## src/rtl/cordic_gain_comp.sv

```systemverilog
// CORDIC gain compensation: scales the core's Q8.8 results by K (~0.607253) with a 16-cycle shift-add.
// Optional build macro CORDIC_GAIN_ROUND_EN selects round-half-up; otherwise results truncate toward -inf.

// state | meaning
// IDLE  | waiting for an upstream result, in_ready high
// MUL   | shift-add over the 16 bits of K_CONST, busy high
// DONE  | compensated result presented, held until out_ready
module cordic_gain_comp #(
   parameter int          WIDTH   = 16,
   parameter logic [15:0] K_CONST = 16'h9B75
) (
   input  logic             clk,
   input  logic             reset,
   input  logic             in_valid,
   output logic             in_ready,
   input  logic             in_mode,
   input  logic [WIDTH-1:0] in_res1,
   input  logic [WIDTH-1:0] in_res2,
   output logic             out_valid,
   input  logic             out_ready,
   output logic             out_mode,
   output logic [WIDTH-1:0] out_res1,
   output logic [WIDTH-1:0] out_res2,
   output logic             busy
);

   localparam int AW = 2 * WIDTH;

`ifdef CORDIC_GAIN_ROUND_EN
   localparam logic signed [AW-1:0] RND = AW'(32'h0000_8000);
`else
   localparam logic signed [AW-1:0] RND = '0;
`endif

   typedef enum logic [1:0] {
      IDLE = 2'd0,
      MUL  = 2'd1,
      DONE = 2'd2
   } state_t;

   state_t state, state_nxt;

   logic [3:0]              cnt;
   logic [WIDTH-1:0]        res1_q;
   logic [WIDTH-1:0]        res2_q;
   logic                    mode_q;
   logic signed [AW-1:0]    acc1;
   logic signed [AW-1:0]    acc2;
   logic signed [AW-1:0]    ext1;
   logic signed [AW-1:0]    ext2;
   logic signed [AW-1:0]    acc1_nxt;
   logic signed [AW-1:0]    acc2_nxt;
   logic                    accept;
   logic                    load_out;

   always_ff @(posedge clk) begin
      if (reset) begin
         state <= IDLE;
      end else begin
         state <= state_nxt;
      end
   end

   always_comb begin
      state_nxt = state;
      in_ready  = 1'b0;
      out_valid = 1'b0;
      busy      = 1'b0;
      accept    = 1'b0;
      load_out  = 1'b0;
      case (state)
         IDLE: begin
            in_ready = ~reset;
            accept   = in_valid & ~reset;
            if (in_valid) begin
               state_nxt = MUL;
            end
         end
         MUL: begin
            busy = 1'b1;
            // the counter wrapping out of bit 15 is the only exit
            if (cnt == 4'hF) begin
               load_out  = 1'b1;
               state_nxt = DONE;
            end
         end
         DONE: begin
            out_valid = 1'b1;
            if (out_ready) begin
               in_ready  = ~reset;
               accept    = in_valid & ~reset;
               state_nxt = in_valid ? MUL : IDLE;
            end
         end
         default: begin
            state_nxt = IDLE;
         end
      endcase
   end

   always_comb begin
      ext1     = {{(AW-WIDTH){res1_q[WIDTH-1]}}, res1_q};
      ext2     = {{(AW-WIDTH){res2_q[WIDTH-1]}}, res2_q};
      acc1_nxt = acc1;
      acc2_nxt = acc2;
      if (K_CONST[cnt]) begin
         acc1_nxt = acc1 + (ext1 <<< cnt);
         acc2_nxt = acc2 + (ext2 <<< cnt);
      end
   end

   always_ff @(posedge clk) begin
      if (reset) begin
         cnt      <= '0;
         res1_q   <= '0;
         res2_q   <= '0;
         mode_q   <= 1'b0;
         acc1     <= '0;
         acc2     <= '0;
         out_mode <= 1'b0;
         out_res1 <= '0;
         out_res2 <= '0;
      end else begin
         if (accept) begin
            res1_q <= in_res1;
            res2_q <= in_res2;
            mode_q <= in_mode;
            acc1   <= '0;
            acc2   <= '0;
            cnt    <= '0;
         end else if (busy) begin
            acc1 <= acc1_nxt;
            acc2 <= acc2_nxt;
            cnt  <= cnt + 4'd1;
         end
         // results are taken from the final partial sum, so DONE is reached without an extra cycle
         if (load_out) begin
            out_mode <= mode_q;
            out_res1 <= WIDTH'((acc1_nxt + RND) >>> 16);
            out_res2 <= mode_q ? res2_q : WIDTH'((acc2_nxt + RND) >>> 16);
         end
      end
   end

endmodule

```

## config.mk

```make
export PLATFORM = asap7
export DESIGN_NAME = cordic_gain_comp
export DESIGN_NICKNAME = d
export VERILOG_FILES = /design/src/rtl/cordic_gain_comp.sv
export SDC_FILE = /design/constraint.sdc
export NUM_CORES = 1
export LEC_CHECK = 0
export BUFFER_PORTS_ARGS = -buffer_cell BUFx2_ASAP7_75t_R
export CAP_MARGIN = 20
export CORE_UTILIZATION = 56
export CORNER = BC
export CTS_BUF_LIST = BUFx8_ASAP7_75t_R
export CTS_CLUSTER_SIZE = 30
export DETAILED_ROUTE_END_ITERATION = 10
export PLACE_DENSITY = 0.76
export RECOVER_POWER = 100
export SKIP_LAST_GASP = 1
export SLEW_MARGIN = 20
export SYNTH_ARGS = -nofsm -noshare
export SYNTH_HDL_FRONTEND = slang
export SYNTH_SLANG_ARGS = --single-unit
```

## constraint.sdc

```tcl
# times in ps, capacitances in fF
create_clock -name clk -period 1110 [get_ports clk]
set_clock_uncertainty 20 [all_clocks]
set_input_delay 222 -clock clk [delete_from_list [all_inputs] [get_ports clk]]
set_output_delay 222 -clock clk [all_outputs]
set_load 5 [all_outputs]
```

==> impl_results.md, run 1 <==
- Status: finished with violations
- Violated checks: capacitance limit, slew limit
- Routed Antenna Nets: 0
- Comb power frac: 0.339
- Delay of the slowest critical-path stage: 219 ps
- Hold path endpoint: out_res2[10]
- Worst skew pair latency: 52 ps
- Num Clock Sinks: 137
- CORE AREA: 349.1 µm²
- Clk network pwr share: 0.304
- Clock transition at the registers of the reported paths: 15 ps
- Vias: around 16000
- CP arrival: approximately 850 ps
- NumNets Final: about 1700
- I/O pins: 73
- Register bit total from synthesis: about 140
- Worst reg2reg setup slack: 282 ps
- Flop pwr share: 0.357
- Most used DFF post-synth: DFFHQNx1
- Starting Density: 0.5657
- Synth top cells by count: INVx1, DFFHQNx1, AO21x1
- Required @ worst endpoint: 1131 ps
- Global route overflow: 0
- Overall global routing resource usage: 0.1276
- Post_cts resized: 0
- Largest net degree at the start of global routing: 123
- Fin crit share: 0.7455
- Startpoint types: flip-flop
- Vias/cell: 8.801
- First-pass detailed-route iteration total: 4
- Total Wirelength: 4649 µm
- Slew HR: -0.2687
- H-tree levels: 4
- Final Util: 0.5866
- DRC Markers: 0
- Area grow syn2layout: 3.691%
- R2R depth: 15
- Post-layout instance area: 204.8 µm²
- Placer Congestion: 0.6143
- # Post-CTS Setup Buffers: 0
- Drt wl/cell: 2.561 µm
- Cts hold-fix bufs: 0
- RSZ-0062 raised after global routing: no
- Final Hold Viols: 0
- Library cells used by synthesis: 44
- Chip height: 20.78 µm
- Post-synth net total: 1715
- CP cell instances: INVx1 > OR5x1 > FAx1 > AND3x1 > OA221x2 > AO221x1 > AO221x1 > OR4x1 > AO32x1 > AO22x1 > AO21x1 > AO221x1 > XOR2x2 > OR3x1 > AND3x1
- Max-cap violations: 3
- Synth warn: 1
- Reg-to-Reg Start: cnt[3]
- Setup Crit Path Kind: reg -> reg
- Leading cell type by number of instances after synthesis: INVx1
- CTS tree: built
- Hold Crit Start: out_res2[10]
- Clock Tree Root: BUFx8
- Setup TNS Final: 0 ps
- First-pass GRT wire length: 7131 µm
- Max Freq: 1.208 GHz
- Worst Hold Class: reg -> reg
- Reg-to-reg endpoint: out_res1[12]
- Gate Count Post-Synth: 1676
- Cell row count: 69
- Worst Path Max Fanout: 57
- CTS Buf Count: 17
- Overall die width: about 21 µm
- Leading cell types by total area after synthesis: DFFHQNx1, XNOR2x2, OA211x2
- Pleak: 146.8 nW
- PwrDens: 2882 nW/µm²
- Worst-Margin Slew: 406.0 ps
- Int Power: 0.3758 mW
- # placed instances: 1783
- Synth top area share: 0.2023
- Dpl hpwl: 3522 µm
- Leading area contributor after synthesis: DFFHQNx1
- Max Slew Vio Count: 239
- Final cell count without fillers: approximately 1800
- Clock Path Buffers: 2
- # setup viols final: 0
- Seq/Total Area, Yosys: 0.2023
- Final Critical Period: a little over 800 ps
- Die area: 431.8 µm²
- I/O Buffers: a little over 70
- Slowest-stage cell, CP: INVx1
- Share of cells above drive strength 1: 0.3792
- Avg Cell Area, Syn: 0.1178 µm²
- Switch share: 0.3629
- Share of synthesized registers carrying an async set or reset: 0
- Crit. End Element: flip-flop
- Area after DPL: 199.3 µm²
- Worst ir drop on vdd: ~0.0013 V
- Hold slack final: 16.30 ps
- Vias in the first global route: 13550
- 1st-iter DRT viols: 462
- NetSw: 0.2141 mW
- N_diodes: 0
- Cell mode on critical path: AO221x1
- Mapped Area: 197.5 µm²
- Hold Path Stages: 1
-- layout by cell type, fill, tap and decap left out, drive strengths merged, types with 10 or more instances in the layout --
| cell | instances |
|---|---|
| OR4 | 20 |
| XOR2 | 27 |
| INV | 150 |
| MAJ | 39 |
| NAND3 | 21 |
| NAND2 | 111 |
| OAI21 | 46 |
| XNOR2 | 79 |
| AO31 | 13 |
| AND2 | 119 |
| AO22 | 16 |
| AO221 | 27 |
| AOI22 | 10 |
| AND3 | 113 |
| AO32 | 51 |
| OA31 | 10 |
| AOI21 | 29 |
| OA21 | 88 |
| OR3 | 100 |
| AO21 | 131 |
| AND4 | 24 |
| DFFHQN | 137 |
| OA211 | 99 |
| BUF | 101 |
| OR2 | 30 |
| NOR2 | 32 |
-- power by group through the flow --
stage	registers [mW]	clock network, mW	logic, mW
final	0.211	0.179	0.200
after global routing	0.212	0.186	0.207
after CTS	0.211	0.180	0.197
after detailed placement	0.217	0	0.197
after global placement	0.217	0	0.194
after floorplan	0.213	0	0.180
-- registers in the layout, summed over array words and instances, names as in the netlist, named ones only --
name and cells:
out_res1 16, res1_q 16, acc1 32, cnt 4
state 2, out_mode 1, out_res2 16, acc2 32
res2_q 16, mode_q 1
-- cell families after synthesis --
logic type      after synthesis  synth area share
simple gates                579            0.2699
compound gates              559            0.3374
buf+inv                     254           0.07590
flops                       137            0.2023
xor+xnor                    106           0.08653
fa+ha+maj                    41           0.02798
-- stage by stage --
| stage | setup slack (ps) | power [mW] |
|---|---|---|
| after floorplan | 579.4 | 0.3931 |
| after global routing | 261.6 | 0.6039 |
| after CTS | 472.9 | 0.5879 |
| after global placement | 474.6 | 0.4112 |
| final | 282.5 | 0.5901 |
| after detailed placement | 472.6 | 0.4140 |
-- cell type report --
class	instances	area, µm²
Clock buffer	18	3.149
Clock inverter	14	2.449
Fill cell	1895	144.3
Inverter	140	6.124
Multi-Input combinational cell	1285	142.6
Sequential cell	137	39.96
Tap cell	138	4.024
Timing Repair Buffer	83	6.503
-- metal layers --
| layer | GRT usage | routed length, µm | vias to the layer above |
|---|---|---|---|
| M1 | - | - | 6047 |
| M2 | 0.3189 | 1800 | 8753 |
| M7 | 0 | 0 | - |
| M5 | 0.01664 | 46 | 0 |
| M3 | 0.2479 | 2198 | 1112 |
| M6 | 0 | 0 | 0 |
| M4 | 0.03618 | 603 | 62 |
-- worst max-delay path: cells and delay by family, from the launching register on --
| family | cells | cell delay (ps) |
|---|---|---|
| AO/OA/AOI/OAI | 7 | 159 |
| AND/OR/NAND/NOR | 5 | 149 |
| flip-flops | 1 | 170 |
| buffers and inverters | 1 | 219 |
| XOR/XNOR | 1 | 26 |
| adder cells (fa/ha/maj) | 1 | 46 |
-- worst max path at each step --
stage,from,endpoint,slack (ps),cells after the start
2_1_floorplan,reset,in_ready,579,3
3_3_place_gp,reset,in_ready,475,4
3_5_place_dp,reset,in_ready,473,4
4_1_cts,reset,in_ready,473,4
5_1_grt,cnt[3],out_res1[12],262,15
6_report,cnt[3],out_res1[12],282,15
(Power assumes the default switching activity.)
==> run 2: changes to the inputs <==
--- a/config.mk
+++ b/config.mk
@@ -12,7 +12,7 @@
 export CTS_BUF_LIST = BUFx8_ASAP7_75t_R
 export CTS_CLUSTER_SIZE = 30
 export DETAILED_ROUTE_END_ITERATION = 10
-export PLACE_DENSITY = 0.76
+export PLACE_DENSITY = 0.79
 export RECOVER_POWER = 100
 export SKIP_LAST_GASP = 1
 export SLEW_MARGIN = 20
==> constraint.sdc (replaced) <==
# times in ps, capacitances in fF
create_clock -name clk -period 665 [get_ports clk]
set_clock_uncertainty 20 [all_clocks]
set_input_delay 133 -clock clk [delete_from_list [all_inputs] [get_ports clk]]
set_output_delay 133 -clock clk [all_outputs]
set_load 5 [all_outputs]
==> impl_results.md, run 2 (same netlist as run 1, synthesis figures left out) <==
- Status: completed
- Max-cap violations: 0
- Worst Path Max Fanout: 42
- I/O pins: 73
- Clock Tree Root: BUFx8
- CP arrival: between 500 and 600 ps
- Worst Hold Class: reg -> reg
- Worst skew pair latency: 52 ps
- Crit. End Element: flip-flop
- CORE AREA: about 350 µm²
- Comb power frac: 0.339
- Total Wirelength: 4643 µm
- # fillers: about 1800
- Vias/cell: 8.830
- Vias in the first global route: between 10000 and 15000
- I/O Buffers: 72
- N_diodes: 0
- PwrDens: 4759 nW/µm²
- Commonest non-fill, non-tap cell in the layout: INVx1
- Worst ir drop on vdd: approximately 0.0018 V
- Final Util: 0.5890
- Routed Antenna Nets: 0
- Max Slew Vio Count: 0
- Final Hold Viols: 0
- Clock transition at the registers of the reported paths: 15 ps
- Slew HR: 0.3690
- Overall global routing resource usage: 0.1264
- Cell row count: 69
- Dpl hpwl: 3559 µm
- Vias: 16040
- Largest net degree at the start of global routing: between 100 and 150
- First-pass detailed-route iteration total: 6
- Multi-input gate area: 142.6 µm²
- Hold slack final: 16.53 ps
- Area after DPL: 199.6 µm²
- Max Freq: 1.864 GHz
- Starting Density: 0.5657
- Chip height: 20.78 µm
- Share of cells above drive strength 1: 0.3806
- Switch share: 0.3657
- CP cell instances: BUFx2 > NOR2x1 > OA211x2 > AO21x1 > OA21x2 > MAJx2 > OR4x1 > AO32x1 > AO22x1 > OA21x2 > AO21x1 > XNOR2x1 > NAND3x1 > AO33x2
- Setup Crit Path Kind: reg -> reg
- Register Area: 39.98 µm²
- Setup TNS Final: 0 ps
- DRC Markers: 0
- Die area: 431.8 µm²
- 1st-iter DRT viols: 461
- Final Critical Period: 536.6 ps
- Critical path buffers and inverters: 1
- NumNets Final: 1705
- Clk network pwr share: 0.300
- # placed instances: 1785
- Slowest-stage cell, CP: NOR2x1
- Gate family responsible for the most delay along the worst path: compound AO/OA/AOI/OAI gates
- Biggest regs: acc1 x32, acc2 x32
- Drt wl/cell: 2.555 µm
- First-pass GRT wire length: between 7000 and 8000 µm
- Placer Congestion: 0.6321
- CTS Buf Count: 17
- # Post-CTS Setup Buffers: 0
- Total Power: 0.9786 mW
- H-tree levels: 4
- Int Power: 0.6206 mW
- Delay of the slowest critical-path stage: 68 ps
- Num Clock Sinks: 137
- CTS tree: built
- Area grow syn2layout: 4.120%
- Flop pwr share: 0.361
- Post-layout instance area: 205.6 µm²
- Cts hold-fix bufs: 0
- Global route overflow: 0
- NetSw: 0.3579 mW
- Worst-Margin Slew: 201.9 ps
- Most frequent cells in the layout: INVx1, DFFHQNx1, AO21x1
- Clock Path Buffers: 2
- RSZ-0062 raised after global routing: no
- Setup slack after layout: between 100 and 150 ps
- Placement Setup Slack: 153.3 ps
- Overall die width: 20.78 µm
- Pleak: 147.4 nW
- Final cell count without fillers: 1817
- Startpoint types: flip-flop
- Fin crit share: 0.8069
- # setup viols final: 0
- Required @ worst endpoint: between 600 and 700 ps
- Post_cts resized: 0
[run 2: cell count changes in the layout (fill, tap and decap cells not counted), moves of 2 or more]
| cell | delta |
|---|---|
| INVx2 | +2 |
| INVx4 | -2 |
| BUFx3 | -2 |
| BUFx6f | +5 |
| INVx8 | -2 |
| INVx5 | -2 |
[run 2: layout make-up]
cell class	count	area share
multi-input cells	1285	0.6933
flip-flops and latches	137	0.1944
repair buffers	85	0.03333
inverters	140	0.02985
well taps	138	0.01957
clock inverters	15	0.01503
clock buffers	17	0.01446
[run 2: worst paths after layout]
kind | slack, ps | cells after the start | end | start
worst max register to register | 128 | 14 | out_res1[14] | cnt[2]
worst min register to register | 17 | 1 | out_res2[10] | out_res2[10]
worst min-delay path | 17 | 1 | out_res2[10] | out_res2[10]
worst max-delay path | 128 | 14 | out_res1[14] | cnt[2]
[run 2: routing by layer]
| metal | track usage | share of wire | vias up | routed length (µm) |
|---|---|---|---|---|
| M7 | 0 | 0 | - | 0 |
| M6 | 0 | 0 | 0 | 0 |
| M5 | 0.02050 | 0.015 | 2 | 69 |
| M4 | 0.04014 | 0.14 | 85 | 665 |
| M3 | 0.2469 | 0.47 | 1231 | 2189 |
| M2 | 0.3067 | 0.37 | 8672 | 1717 |
| M1 | - | - | 6054 | - |
[run 2: power groups by stage]
stage	clock network (mW)	registers, mW	logic (mW)
after global routing	0.305	0.355	0.341
after floorplan	0	0.355	0.301
after detailed placement	0	0.364	0.327
after CTS	0.295	0.354	0.328
final	0.293	0.354	0.332
after global placement	0	0.364	0.323
